<file path="config.mk">
export PLATFORM = asap7
export DESIGN_NAME = door_lock_sequencer
export DESIGN_NICKNAME = d
export VERILOG_FILES = /design/src/rtl/door_lock_sequencer_pkg.sv /design/src/rtl/lock_timer.sv /design/src/rtl/door_lock_sequencer.sv
export SDC_FILE = /design/constraint.sdc
export NUM_CORES = 1
export LEC_CHECK = 0
export BUFFER_PORTS_ARGS = -buffer_cell BUFx4_ASAP7_75t_R
export CAP_MARGIN = 10
export CORE_AREA = 0.5 0.5 6.3 6.5
export CORNER = BC
export DETAILED_ROUTE_END_ITERATION = 16
export DIE_AREA = 0 0 6.8 7
export SKIP_CTS_REPAIR_TIMING = 1
export SKIP_LAST_GASP = 1
export SLEW_MARGIN = 20
export SYNTH_ARGS = -nofsm -noshare
export SYNTH_HDL_FRONTEND = slang
export SYNTH_SLANG_ARGS = --single-unit
</file>
<file path="constraint.sdc">
# times in ps, capacitances in fF
create_clock -name clk -period 502 [get_ports clk]
set_input_delay 75.3 -clock clk [delete_from_list [all_inputs] [get_ports clk]]
set_output_delay 75.3 -clock clk [all_outputs]
set_load 2 [all_outputs]
</file>
<file path="src/rtl/door_lock_sequencer_pkg.sv">
// Shared definitions for the keypad door-lock sequencer: state encodings,
// default cycle constants and the saturating failure-count helper.
package door_lock_sequencer_pkg;

    typedef enum logic [1:0] {
        S_LOCKED   = 2'd0,
        S_UNLOCKED = 2'd1,
        S_AJAR     = 2'd2,
        S_LOCKOUT  = 2'd3
    } lock_state_t;

    localparam int DEF_MAX_FAIL    = 3;
    localparam int DEF_AJAR_CYC    = 20;
    localparam int DEF_LOCKOUT_CYC = 60;
    localparam int DEF_TW          = 7;

    // Increment a failure count without going past the lockout limit.
    function automatic logic [1:0] sat_inc(input logic [1:0] v, input logic [1:0] lim);
        return (v >= lim) ? lim : v + 2'd1;
    endfunction

endpackage

</file>
<file path="src/rtl/lock_timer.sv">
// Down counter shared by the door-ajar and lockout countdowns. A load wins
// over counting; the count holds at zero instead of wrapping.
module lock_timer #(
    parameter int TW = 7
) (
    input  logic          clk,
    input  logic          reset,
    input  logic          load,
    input  logic [TW-1:0] load_val,
    input  logic          en,
    output logic          zero
);

    logic [TW-1:0] r_count;

    // Load or decrement, saturating at zero.
    always_ff @(posedge clk or posedge reset) begin
        if (reset) begin
            r_count <= '0;
        end else if (load) begin
            r_count <= load_val;
        end else if (en && (r_count != '0)) begin
            r_count <= r_count - 1'b1;
        end
    end

    assign zero = (r_count == '0);

endmodule

</file>
<file path="src/rtl/door_lock_sequencer.sv">
// Central sequencer of the keypad door lock. Registers the keypad verdicts and
// the button/sensor levels, runs the LOCKED/UNLOCKED/AJAR/LOCKOUT FSM, owns the
// failed-attempt counter and drives registered Moore outputs.
module door_lock_sequencer
    import door_lock_sequencer_pkg::*;
#(
    parameter int MAX_FAIL    = DEF_MAX_FAIL,
    parameter int AJAR_CYC    = DEF_AJAR_CYC,
    parameter int LOCKOUT_CYC = DEF_LOCKOUT_CYC,
    parameter int TW          = DEF_TW
) (
    input  logic       clk,
    input  logic       reset,
    input  logic       pw_ok,
    input  logic       pw_fail,
    input  logic       open_button,
    input  logic       close_sensor,
    output logic       unlock,
    output logic       alert,
    output logic       lockout,
    output logic [1:0] fail_cnt,
    output logic [1:0] state
);

    localparam logic [1:0]    MAX_FAIL_V = 2'(MAX_FAIL);
    localparam logic [TW-1:0] AJAR_VAL   = TW'(AJAR_CYC - 1);
    localparam logic [TW-1:0] LOCK_VAL   = TW'(LOCKOUT_CYC - 1);

    lock_state_t r_state;
    lock_state_t w_state_nx;
    logic [1:0]  r_fail_cnt;
    logic [1:0]  w_fail_nx;
    logic        r_unlock;
    logic        r_alert;
    logic        r_lockout;

    logic        r_pw_ok;
    logic        r_pw_fail;
    logic        r_open_q;
    logic        r_open_q2;
    logic        r_close_q;
    logic        r_close_q2;
    logic        w_open_re;
    logic        w_close_re;

    logic          w_tmr_load;
    logic [TW-1:0] w_tmr_val;
    logic          w_tmr_en;
    logic          w_tmr_zero;

    // Sample the inputs once; keep the previous button/sensor level for edge detection.
    always_ff @(posedge clk or posedge reset) begin
        if (reset) begin
            r_pw_ok    <= 1'b0;
            r_pw_fail  <= 1'b0;
            r_open_q   <= 1'b0;
            r_open_q2  <= 1'b0;
            r_close_q  <= 1'b0;
            r_close_q2 <= 1'b0;
        end else begin
            r_pw_ok    <= pw_ok;
            r_pw_fail  <= pw_fail;
            r_open_q   <= open_button;
            r_open_q2  <= r_open_q;
            r_close_q  <= close_sensor;
            r_close_q2 <= r_close_q;
        end
    end

    // Held levels produce a single pulse.
    assign w_open_re  = r_open_q  & ~r_open_q2;
    assign w_close_re = r_close_q & ~r_close_q2;

    lock_timer #(.TW(TW)) u_timer (
        .clk      (clk),
        .reset    (reset),
        .load     (w_tmr_load),
        .load_val (w_tmr_val),
        .en       (w_tmr_en),
        .zero     (w_tmr_zero)
    );

    // State, failure count and Moore outputs, all updated from the next state.
    always_ff @(posedge clk or posedge reset) begin
        if (reset) begin
            r_state    <= S_LOCKED;
            r_fail_cnt <= 2'd0;
            r_unlock   <= 1'b0;
            r_alert    <= 1'b0;
            r_lockout  <= 1'b0;
        end else begin
            r_state    <= w_state_nx;
            r_fail_cnt <= w_fail_nx;
            r_unlock   <= (w_state_nx == S_UNLOCKED) || (w_state_nx == S_AJAR);
            r_alert    <= (w_state_nx == S_AJAR) || (w_state_nx == S_LOCKOUT);
            r_lockout  <= (w_state_nx == S_LOCKOUT);
        end
    end

    // Next-state, failure-count and timer control; a simultaneous pw_ok/pw_fail
    // counts as a failure, and the interior button always gets the user out.
    always_comb begin
        w_state_nx = r_state;
        w_fail_nx  = r_fail_cnt;
        w_tmr_load = 1'b0;
        w_tmr_val  = AJAR_VAL;
        w_tmr_en   = 1'b0;
        case (r_state)
            S_LOCKED: begin
                if (w_open_re) begin
                    w_state_nx = S_UNLOCKED;
                    w_fail_nx  = 2'd0;
                    w_tmr_load = 1'b1;
                end else if (r_pw_fail) begin
                    w_fail_nx = sat_inc(r_fail_cnt, MAX_FAIL_V);
                    if (w_fail_nx == MAX_FAIL_V) begin
                        w_state_nx = S_LOCKOUT;
                        w_tmr_load = 1'b1;
                        w_tmr_val  = LOCK_VAL;
                    end
                end else if (r_pw_ok) begin
                    w_state_nx = S_UNLOCKED;
                    w_fail_nx  = 2'd0;
                    w_tmr_load = 1'b1;
                end
            end
            S_UNLOCKED: begin
                if (w_close_re) begin
                    w_state_nx = S_LOCKED;
                end else if (r_pw_ok || w_open_re) begin
                    w_tmr_load = 1'b1;
                end else if (w_tmr_zero) begin
                    w_state_nx = S_AJAR;
                end else begin
                    w_tmr_en = 1'b1;
                end
            end
            S_AJAR: begin
                if (w_close_re) begin
                    w_state_nx = S_LOCKED;
                end
            end
            S_LOCKOUT: begin
                if (w_open_re) begin
                    w_state_nx = S_UNLOCKED;
                    w_fail_nx  = 2'd0;
                    w_tmr_load = 1'b1;
                end else if (w_tmr_zero) begin
                    w_state_nx = S_LOCKED;
                    w_fail_nx  = 2'd0;
                end else begin
                    w_tmr_en = 1'b1;
                end
            end
        endcase
    end

    assign unlock   = r_unlock;
    assign alert    = r_alert;
    assign lockout  = r_lockout;
    assign fail_cnt = r_fail_cnt;
    assign state    = r_state;

endmodule

</file>
# Yosys cells after proc, flatten, opt, wreduce, memory -nomap -nowiden
# Index checks and enable logic that the tools add are counted.
# totals
memories	0
input_bits	6
rom_bits	0
word_cells	75
latchBits	0
regBits	20
mem_bits_rw	0
# op_classes
order_cmp	1
muxes	37
n_eq_ne	9
n_addsub	2
mul	0
n_bitwise	4
div	0
reduce_logical	10
shift	0
# op_table
operator	n
two-way mux 2 bit	16
two-way mux 6 bit	4
two-way mux 7 bit	2
two-way mux 1 bit	11
equality test 2 bit, second input constant	5
one-hot mux 2 bit (4 select lines)	1
zero test 7 bit	1
nonzero test 7 bit	1
subtractor 7 x 1 -> 7 bit, second input constant	1
equality test 2 x 1 -> 1 bit, second input constant	2
inequality test 4 bit, second input constant	1
one-hot mux 2 bit (2 select lines)	1
nonzero test 2 bit	2
logical OR 1 bit	3
inequality test 3 x 2 -> 1 bit, second input constant	1
one-hot mux 1 bit (3 select lines)	1
AND reduction 3 bit	1
adder 2 x 1 -> 2 bit, second input constant	1
bitwise AND 1 bit	2
>= comparator 2 bit, second input constant	1
zero test 2 bit	1
NOT 1 bit	2
one-hot mux 1 bit (2 select lines)	1
logical AND 1 bit	1

# Depth between registers and ports, before layout
# Gate-level depths: netlist (run 1).
# logic_depth
word_depth	9
depth_mapped	8

# Cells and area by module
# From an unflattened synthesis (run 1), not the netlist that was laid out.
# unflattened
cells_unflattened	110
area_unflattened_um2	15.659
# modules_own_cells
module	n_inst	area_each_um2	cells_per_inst
door_lock_sequencer	1	9.054	62
lock_timer	1	6.605	48

# Worst setup path before layout (run 1)
# Ideal clock, no wire load.
# synth_path
kind	register to register
start	reg, netlist name alert
end	reg r_lockout, in the netlist lockout
setup_slack_ps	301.1
arrival_time_ps	186.3
setup_ps	14.6
required_time_ps	487.4
path_stages_with_launch	7
period_less_slack_ps	200.9
path_cell_list	DFFASRHQNx1 -> INVx1 -> OA21x2 -> AOI211x1 -> OR2x2 -> BUFx6f -> AND2x2
# synth_rtl
item	line	text
to (signal assigned)	door_lock_sequencer.sv:96	r_lockout <= (w_state_nx == S_LOCKOUT);
to (decl)	door_lock_sequencer.sv:35	logic r_lockout;

==> results.sh, run 1 <==
export IMPL_status="finished clean"
export IMPL_cts_sinks=19
export IMPL_min_from="fail_cnt[0]"
export IMPL_clk_pin_slew_ps=25
export IMPL_avgSynthCellArea_sq_um=0.160
export IMPL_worstPathArrival_ps=147
export IMPL_vias=887
export IMPL_critPathBufInv=2
export IMPL_die_h_um=7
export IMPL_hp_class="reg2reg"
export IMPL_port_buffers=12
export IMPL_dp_cells=161
export IMPL_critPathLaunchType="flop"
export IMPL_rows=22
export IMPL_m3_length_um=109
export IMPL_wl_m4_um=11
export IMPL_worstSkewPairLatency_ps=34
export IMPL_drv_slew=0
export IMPL_ys_seq_area_share_pct=49.9
export IMPL_syn_inst=90
export IMPL_slew_headroom_pct=63.8
export IMPL_fp_coreArea_sq_um=34.0
export IMPL_p_leak_nw=8.63
export IMPL_final_cell_mix="DFFASRHQNx1 (19), TIEHIx1 (19), BUFx4 (12), INVx1 (11), AND3x1 (6)"
export IMPL_stdcell_count=165
export IMPL_cp_data_required_time_ps=427
export IMPL_seqCellArea_sq_um=7.20
export IMPL_yosys_cell_types_count=35
export IMPL_drt_iter0_markers=6
export IMPL_cp_cell_sequence="INVx1, BUFx4"
export IMPL_grt_total_usage_pct=6.41
export IMPL_wl_per_cell_um=1.30
export IMPL_skew_ps=2.39
export IMPL_wl_um=214
export IMPL_cp_max_fo=6
export IMPL_cts_max_level=1
export IMPL_grt_pass1_vias=891
export IMPL_area_growth_pct=23.4
export IMPL_critical_path_slowest_cell="DFFASRHQNx1"
export IMPL_setup_viol=0
export IMPL_drv_cap=0
export IMPL_detail_route_antenna_nets=0
export IMPL_cts_buffers=3
export IMPL_remaining_drc_errors=0
export IMPL_m2Wirelength_um=88
export IMPL_firstDrtPassIters=3
export IMPL_ys_ff_latch=19
export IMPL_crit_start="alert"
export IMPL_yosysWarnings=1
export IMPL_period_share_pct=44.2
export IMPL_fmaxAchievable_ghz=4.51
export IMPL_netlist_area_sq_um=14.4
export IMPL_grt_max_degree=20
export IMPL_finalPower_w=0.000220
export IMPL_io_pins=13
export IMPL_final_util_pct=52.4
export IMPL_peakVddDrop_mv=7.03
export IMPL_setup_tns_ps=0
export IMPL_cts_root_buf="BUFx2"
export IMPL_initial_core_util_pct=42.5
export IMPL_worst_pin_slew_ps=116
export IMPL_regToRegStartpoint="state[0]"
export IMPL_via_per_inst=5.38
export IMPL_critPathCaptureType="output port"
export IMPL_place_gp_congestion=0.473
export IMPL_grt_remaining_overflow=0
export IMPL_critPathKind="reg2out"
export IMPL_cts_tree="done"
export IMPL_grt_pass1_wl_um=378
export IMPL_drive_gt1_share_pct=29.8
export IMPL_layout_min_cycle_time_ps=222
export IMPL_dieWidth_um=6.80
export IMPL_nets=128
export IMPL_rsz0062_at_grt="no"
export IMPL_multiInputGateArea_sq_um=6.08
export IMPL_path_delay_family="flip-flops"
export IMPL_nFillCells=179
export IMPL_dieArea_sq_um=47.6
export IMPL_cpPeakStageDelay_ps=62
export IMPL_design_area_sq_um=17.8
export IMPL_p_per_area_nw_per_um2=12300
export IMPL_diodes=0
export IMPL_placed_area_sq_um=17.4
export IMPL_dpl_hpwl_um=167
export IMPL_hold_viol=0
export IMPL_clk_path_buf_depth=2
==> stage by stage <==
stage / worst slack [ps] / hold WS [ps]
finish: 280 / 38.8
global route: 274 / 39.9
CTS: 280 / 39.0
detailed placement: 295 / 38.6
global placement: 297 / 38.2
floorplan: 301 / 36.6
==> routing by layer <==
metal  share of wire (%)  vias up  track usage [%]
M1                     -      350                -
M7                     0        -                0
M6                     0        0                0
M3                    51       34             12.9
M4                   5.1       10             1.95
M5                   2.3        0             1.54
M2                    41      493             15.0
==> registers in the layout (all words and copies together) (netlist names) <==
register         cells
r_pw_ok              1
fail_cnt             2
alert                1
r_close_q            1
r_pw_fail            1
unlock               1
u_timer.r_count      7
r_close_q2           1
r_open_q2            1
state                1
r_open_q             1
lockout              1
==> path summary, 6_finish.rpt <==
path,to,slack [ps],cells past startpoint
hold reg to reg,fail_cnt[0],39,1
hold / removal,fail_cnt[0],39,1
min in group asynchronous,u_timer.r_count[1],70,2
max in group asynchronous,r_close_q,412,2
setup reg to reg,u_timer.r_count[0],290,6
setup / recovery,state[1],280,2
==> cell type report <==
class / instances / area share, %
Timing Repair Buffer: 12 / 6.87
Sequential cell: 19 / 40.4
Clock buffer: 4 / 2.54
Inverter: 14 / 4.17
Tap cell: 44 / 7.20
Multi-Input combinational cell: 53 / 34.1
Tie cell: 19 / 4.66
==> cell families (layout without fill, tap and decap cells) <==
kind of cell / count (synthesis) / count (layout) / synth area share [%]
and+or+nand+nor: 27 / 27 / 18.9
xor gates and xnor gates: 4 / 4 / 4.55
buffers and inverters: 17 / 30 / 7.68
DFF: 19 / 19 / 49.9
AOI/OAI and AO/OA: 22 / 22 / 18.7
other: 1 / 19 / 0.303
==> Yosys cell counts <==
library cell	instances	area, sq um
INVx1	11	0.481
AND2x2	3	0.262
AND4x1	1	0.102
AO32x2	1	0.131
AOI21x1	3	0.350
XOR2x1	1	0.175
AND2x4	1	0.146
NAND2x1	2	0.175
NOR2x1	2	0.175
AOI22x1	2	0.292
OR3x1	2	0.175
OR2x4	2	0.233
AND3x1	6	0.525
OA21x2	2	0.204
AND5x1	2	0.233
INVx4	1	0.0875
XOR2x2	1	0.160
OR4x1	1	0.102
BUFx6f	2	0.292
INVx6	1	0.117
OAI22x1	3	0.437
NAND2x2	1	0.146
OA211x2	2	0.233
AO32x1	1	0.117
TIEHIx1	1	0.0437
BUFx2	1	0.0729
OR2x2	2	0.175
NAND3x1	1	0.160
AO21x1	4	0.350
XNOR2x2	2	0.321
AOI211x1	2	0.350
INVx2	1	0.0583
DFFASRHQNx1	19	7.20
OAI21x1	2	0.233
OR5x1	1	0.117
==> power breakdown <==
group	internal [W]	total (W)	switching, W
combinational	0.0000527	0.000103	0.0000501
sequential	0.0000618	0.0000772	0.0000154
clock	0.0000216	0.0000396	0.0000180
No activity file was read; power rests on OpenSTA's default activity.
==> run 2, diff against run 1 <==
--- a/config.mk
+++ b/config.mk
@@ -5,12 +5,14 @@
 export SDC_FILE = /design/constraint.sdc
 export NUM_CORES = 1
 export LEC_CHECK = 0
+export ABC_AREA = 1
 export BUFFER_PORTS_ARGS = -buffer_cell BUFx4_ASAP7_75t_R
 export CAP_MARGIN = 10
-export CORE_AREA = 0.5 0.5 6.3 6.5
+export CORE_AREA = 0.5 0.5 6.6 6.8
 export CORNER = BC
 export DETAILED_ROUTE_END_ITERATION = 16
-export DIE_AREA = 0 0 6.8 7
+export DIE_AREA = 0 0 7.1 7.3
+export PLACE_DENSITY = 0.67
 export SKIP_CTS_REPAIR_TIMING = 1
 export SKIP_LAST_GASP = 1
 export SLEW_MARGIN = 20
==> constraint.sdc (replaced) <==
# times in ps, capacitances in fF
create_clock -name clk -period 190 [get_ports clk]
set_input_delay 28.5 -clock clk [delete_from_list [all_inputs] [get_ports clk]]
set_output_delay 28.5 -clock clk [all_outputs]
set_load 2 [all_outputs]
==> results.sh, run 2 <==
export IMPL_cp_data_required_time_ps=211
export IMPL_initial_core_util_pct=42.8
export IMPL_p_leak_nw=10.6
export IMPL_synth_most_common_cell="DFFASRHQNx1"
export IMPL_synth_top_cell_by_area="DFFASRHQNx1"
export IMPL_yosysWarnings=1
export IMPL_cts_buffers=3
export IMPL_internal_power_w=0.000384
export IMPL_worstSkewPairLatency_ps=34
export IMPL_hp_class="in2reg"
export IMPL_max_flop_register="u_timer.r_count"
export IMPL_p_comb_share_pct=55.2
export IMPL_swShare_pct=42.5
export IMPL_syn_inst=110
export IMPL_place_gp_congestion=0.480
export IMPL_grt_max_degree=20
export IMPL_critPathLaunchType="flop"
export IMPL_ys_seq_area_share_pct=44.8
export IMPL_nFillCells=199
export IMPL_cp_cell_sequence="NOR2x2, NAND2x1, OAI21x1, NOR2x2, BUFx3, AOI21x1, OAI21x1"
export IMPL_clk_path_buf_depth=2
export IMPL_critPathCaptureType="flop"
export IMPL_drive_gt1_share_pct=35.5
export IMPL_diodes=0
export IMPL_dpl_hpwl_um=180
export IMPL_cts_root_buf="BUFx2"
export IMPL_switchingPower_w=0.000284
export IMPL_wl_m4_um=10
export IMPL_critical_path_slowest_cell="DFFASRHQNx1"
export IMPL_peakVddDrop_mv=8.65
export IMPL_clk_pin_slew_ps=25
export IMPL_port_buffers=12
export IMPL_firstDrtPassIters=2
export IMPL_synth_top_cell_area_share_pct=44.8
export IMPL_rows=23
export IMPL_ys_flop_type="DFFASRHQNx1"
export IMPL_fp_coreArea_sq_um=37.6
export IMPL_drv_cap=0
export IMPL_min_from="pw_ok"
export IMPL_avgSynthCellArea_sq_um=0.146
export IMPL_area_growth_pct=29.4
export IMPL_die_h_um=7.30
export IMPL_setup_tns_ps=0
export IMPL_final_cell_mix="DFFASRHQNx1 (19), TIEHIx1 (19), INVx1 (18), NAND2x1 (13), BUFx4 (12)"
export IMPL_cts_tree="done"
export IMPL_grt_pass1_vias=982
export IMPL_cts_max_level=1
export IMPL_p_clk_share_pct=15.7
export IMPL_cts_sinks=19
export IMPL_m3_length_um=115
export IMPL_wl_per_cell_um=1.09
export IMPL_grt_pass1_wl_um=398
export IMPL_crit_start="alert"
export IMPL_worst_pin_slew_ps=116
export IMPL_yosys_cell_types_count=23
export IMPL_layout_min_cycle_time_ps=182
export IMPL_rsz0062_at_grt="no"
export IMPL_cpPeakStageDelay_ps=60
export IMPL_slew_headroom_pct=63.9
export IMPL_remaining_drc_errors=0
export IMPL_p_per_area_nw_per_um2=32100
export IMPL_status="finished clean"
export IMPL_synthArstFlopShare_pct=100
export IMPL_hold_viol=0
export IMPL_nets=162
export IMPL_seqPwrFrac_pct=29.2
export IMPL_via_per_inst=4.82
export IMPL_dieArea_sq_um=51.8
export IMPL_m2Wirelength_um=86
export IMPL_fmaxAchievable_ghz=5.51
export IMPL_synth_top_cells_by_count="DFFASRHQNx1 (19), INVx1 (18), NAND2x1 (13), OAI21x1 (9)"
export IMPL_cp_max_fo=8
export IMPL_dieWidth_um=7.10
export IMPL_place_ws_ps=6.47
export IMPL_drt_iter0_markers=22
export IMPL_yosys_top_cells_area="DFFASRHQNx1 (45%), NAND2x1 (7.1%), OAI21x1 (6.5%), NAND2x2 (6.4%), AOI21x1 (5.1%)"
export IMPL_detail_route_antenna_nets=0
export IMPL_ys_ff_latch=19
export IMPL_grt_remaining_overflow=0
export IMPL_skew_ps=3.09
export IMPL_critPathKind="reg2reg"
export IMPL_drv_slew=0
export IMPL_vias=969
export IMPL_setup_viol=0
export IMPL_period_share_pct=95.6
export IMPL_netlist_area_sq_um=16.1
export IMPL_grt_total_usage_pct=6.26
export IMPL_io_pins=13
export IMPL_regToRegStartpoint="alert"
export IMPL_wl_um=220
export IMPL_fin_ws_ps=8.38
export IMPL_largest_reg_flops=7
export IMPL_worstPathArrival_ps=203
run 2: final timing paths:
path                                       to  slack, ps  cells after the start
max                        u_timer.r_count[3]          8                      7
min                                   r_pw_ok          7                      2
max reg2reg                u_timer.r_count[3]          8                      7
min reg2reg                        r_close_q2         34                      1
max in group asynchronous  u_timer.r_count[5]        146                      2
min in group asynchronous            r_open_q         23                      2
run 2: per-stage QoR:
stage	hold slack (ps)	instances	instance area, sq um	util [%]	total power [W]
final	6.65	201	20.8	55.4	0.000668
after global placement	33.9	188	19.6	52.2	0.000543
after global routing	4.20	201	20.8	55.4	0.000694
after detailed placement	34.3	188	19.6	52.2	0.000547
after CTS	-5.47	192	20.1	53.4	0.000650
after floorplan	18.5	128	16.9	-	0.000472
run 2: per-layer routing:
metal | part of all wire, % | track usage (%) | up-vias
M7 | 0 | 0 | -
M6 | 0 | 0 | 0
M5 | 3.2 | 2.33 | 0
M4 | 4.5 | 1.80 | 10
M3 | 52 | 12.5 | 28
M2 | 39 | 14.0 | 525
M1 | - | - | 406
run 2: critical path: cells and delay by family, from the launching register on:
family	cells	cell delay, ps
simple gates	3	57
buf+inv	1	20
compound gates	3	30
flops	1	60
run 2: cells by family after synthesis:
group,synth area share (%)
compound gates,16.2
xor+xnor,5.08
buf+inv,7.89
flops,44.8
other cells,0.272
simple gates,25.7
run 2: final cells by class:
| class | instances | area (sq um) | share of cell area, % |
|---|---|---|---|
| Clock buffer | 4 | 0.452 | 2.17 |
| Tap cell | 46 | 1.34 | 6.45 |
| Inverter | 24 | 1.20 | 5.75 |
| Multi-Input combinational cell | 65 | 7.55 | 36.3 |
| Tie cell | 19 | 0.831 | 4.00 |
| Timing Repair Buffer | 24 | 2.22 | 10.7 |
| Sequential cell | 19 | 7.20 | 34.6 |
run 2: power groups by stage:
stage / Sequential [W] / Clock [W] / Combinational, W
2_1_floorplan: 0.000197 / 0 / 0.000275
3_5_place_dp: 0.000199 / 0 / 0.000348
5_1_grt: 0.000197 / 0.000112 / 0.000385
6_report: 0.000195 / 0.000105 / 0.000368
3_3_place_gp: 0.000199 / 0 / 0.000344
4_1_cts: 0.000195 / 0.000107 / 0.000348
==> run 3, diff against run 2 <==
--- a/config.mk
+++ b/config.mk
@@ -5,13 +5,12 @@
 export SDC_FILE = /design/constraint.sdc
 export NUM_CORES = 1
 export LEC_CHECK = 0
-export ABC_AREA = 1
 export BUFFER_PORTS_ARGS = -buffer_cell BUFx4_ASAP7_75t_R
 export CAP_MARGIN = 10
-export CORE_AREA = 0.5 0.5 6.6 6.8
+export CORE_AREA = 0.5 0.5 6.3 6.5
 export CORNER = BC
 export DETAILED_ROUTE_END_ITERATION = 16
-export DIE_AREA = 0 0 7.1 7.3
+export DIE_AREA = 0 0 6.8 7
 export PLACE_DENSITY = 0.67
 export SKIP_CTS_REPAIR_TIMING = 1
 export SKIP_LAST_GASP = 1
==> results.sh, run 3 (same netlist as run 1, synthesis figures left out) <==
export IMPL_period_share_pct=101
export IMPL_drv_slew=0
export IMPL_final_util_pct=57.3
export IMPL_wl_um=230
export IMPL_dpl_hpwl_um=168
export IMPL_rows=22
export IMPL_cts_root_buf="BUFx2"
export IMPL_fin_ws_ps=-1.04
export IMPL_cp_max_fo=5
export IMPL_cts_buffers=3
export IMPL_multiInputGateArea_sq_um=6.25
export IMPL_fmaxAchievable_ghz=5.23
export IMPL_drv_cap=0
export IMPL_firstDrtPassIters=2
export IMPL_max_flop_register="u_timer.r_count"
export IMPL_slew_headroom_pct=64.1
export IMPL_hold_viol=0
export IMPL_detail_route_antenna_nets=0
export IMPL_clk_pin_slew_ps=25
export IMPL_p_leak_nw=10.3
export IMPL_worstPathArrival_ps=213
export IMPL_seqPwrFrac_pct=29.8
export IMPL_p_comb_share_pct=53.6
export IMPL_design_area_sq_um=19.5
export IMPL_dp_cells=170
export IMPL_hold_ws_ps=7.27
export IMPL_cp_data_required_time_ps=212
export IMPL_swShare_pct=36.9
export IMPL_switchingPower_w=0.000234
export IMPL_grt_max_degree=20
export IMPL_grt_total_usage_pct=6.37
export IMPL_die_h_um=7
export IMPL_via_per_inst=5.34
export IMPL_cts_tree="done"
export IMPL_io_pins=13
export IMPL_drive_gt1_share_pct=39.9
export IMPL_nets=145
export IMPL_seqCellArea_sq_um=7.20
export IMPL_stdcell_count=182
export IMPL_clk_path_buf_depth=2
export IMPL_status="finished with violations"
export IMPL_area_growth_pct=35.1
export IMPL_internal_power_w=0.000400
export IMPL_skew_ps=2.90
export IMPL_hp_class="in2reg"
export IMPL_peakVddDrop_mv=22.7
export IMPL_worst_pin_slew_ps=115
export IMPL_diodes=0
export IMPL_cts_max_level=1
export IMPL_largest_reg_flops=7
export IMPL_layout_min_cycle_time_ps=191
export IMPL_violations="negative setup slack"
export IMPL_port_buffers=12
export IMPL_drt_iter0_markers=10
export IMPL_nFillCells=178
export IMPL_critPathLaunchType="flop"
export IMPL_critPathKind="reg2reg"
export IMPL_placed_area_sq_um=18.2
export IMPL_dieWidth_um=6.80
export IMPL_fp_coreArea_sq_um=34.0
export IMPL_remaining_drc_errors=0
export IMPL_initial_core_util_pct=42.5
export IMPL_critical_path_slowest_cell="DFFASRHQNx1"
export IMPL_cp_cell_sequence="INVx6, OA211x2, AO32x2, AND2x4, XNOR2x2, OR2x4"
export IMPL_grt_pass1_wl_um=375
export IMPL_worstSkewPairLatency_ps=34
export IMPL_cpPeakStageDelay_ps=58
export IMPL_grt_remaining_overflow=0
export IMPL_wl_per_cell_um=1.26
export IMPL_p_per_area_nw_per_um2=32500
export IMPL_vias=972
export IMPL_setup_viol=1
export IMPL_grt_pass1_vias=888
export IMPL_p_clk_share_pct=16.6
export IMPL_cts_sinks=19
export IMPL_place_gp_congestion=0.473
export IMPL_rsz0062_at_grt="yes"
export IMPL_dieArea_sq_um=47.6
export IMPL_critPathCaptureType="flop"
export IMPL_final_cell_mix="DFFASRHQNx1 (19), TIEHIx1 (19), BUFx4 (12), BUFx3 (12), INVx1 (10)"
[run 3: critical path: cells and delay by family, from the launching register on]
| kind | cells | cell delay [ps] |
|---|---|---|
| AOI/OAI and AO/OA | 2 | 59 |
| xor gates and xnor gates | 1 | 20 |
| buffers and inverters | 1 | 7 |
| DFF | 1 | 58 |
| and+or+nand+nor | 2 | 35 |
[run 3: worst paths after layout]
path	start	to	slack [ps]	depth (start not counted)
max in group asynchronous	reset	unlock	146	2
worst max-delay path	state[0]	u_timer.r_count[0]	-1	6
min in group asynchronous	reset	r_pw_fail	22	2
worst min-delay path	open_button	r_open_q	7	2
worst max register to register	state[0]	u_timer.r_count[0]	-1	6
worst min register to register	fail_cnt[0]	fail_cnt[0]	39	1
[run 3: power groups by stage]
stage,combinational (W),sequential (W),clock (W)
2_1_floorplan,0.000251,0.000194,0
3_3_place_gp,0.000322,0.000193,0
3_5_place_dp,0.000323,0.000194,0
4_1_cts,0.000324,0.000190,0.000107
5_1_grt,0.000353,0.000191,0.000110
6_report,0.000340,0.000189,0.000105
[run 3: per-layer routing]
metal  vias up  global-route usage, %  wire length [um]
M7           -                      0                 0
M6           0                      0                 0
M5           0                   1.63                 6
M4          10                   1.77                14
M3          48                   12.6               117
M2         531                   15.3                92
M1         383                      -                 -
[run 3: layout make-up]
| class | instances | area share, % |
|---|---|---|
| timing repair buffer | 29 | 13.9 |
| tie | 19 | 4.26 |
| sequential | 19 | 36.9 |
| tap | 44 | 6.58 |
| multi-input combinational | 53 | 32.1 |
| clock buffer | 4 | 2.32 |
| inverter | 14 | 3.89 |
[run 3: metrics by stage]
| stage | TNS [ps] | setup WS [ps] | power (W) |
|---|---|---|---|
| after global placement | -0.543 | -0.543 | 0.000515 |
| after detailed placement | -0.628 | -0.628 | 0.000517 |
| after global routing | -6.35 | -4.00 | 0.000654 |
| final | -1.04 | -1.04 | 0.000634 |
| after CTS | -6.10 | -4.97 | 0.000621 |
| after floorplan | -14.8 | -6.46 | 0.000445 |
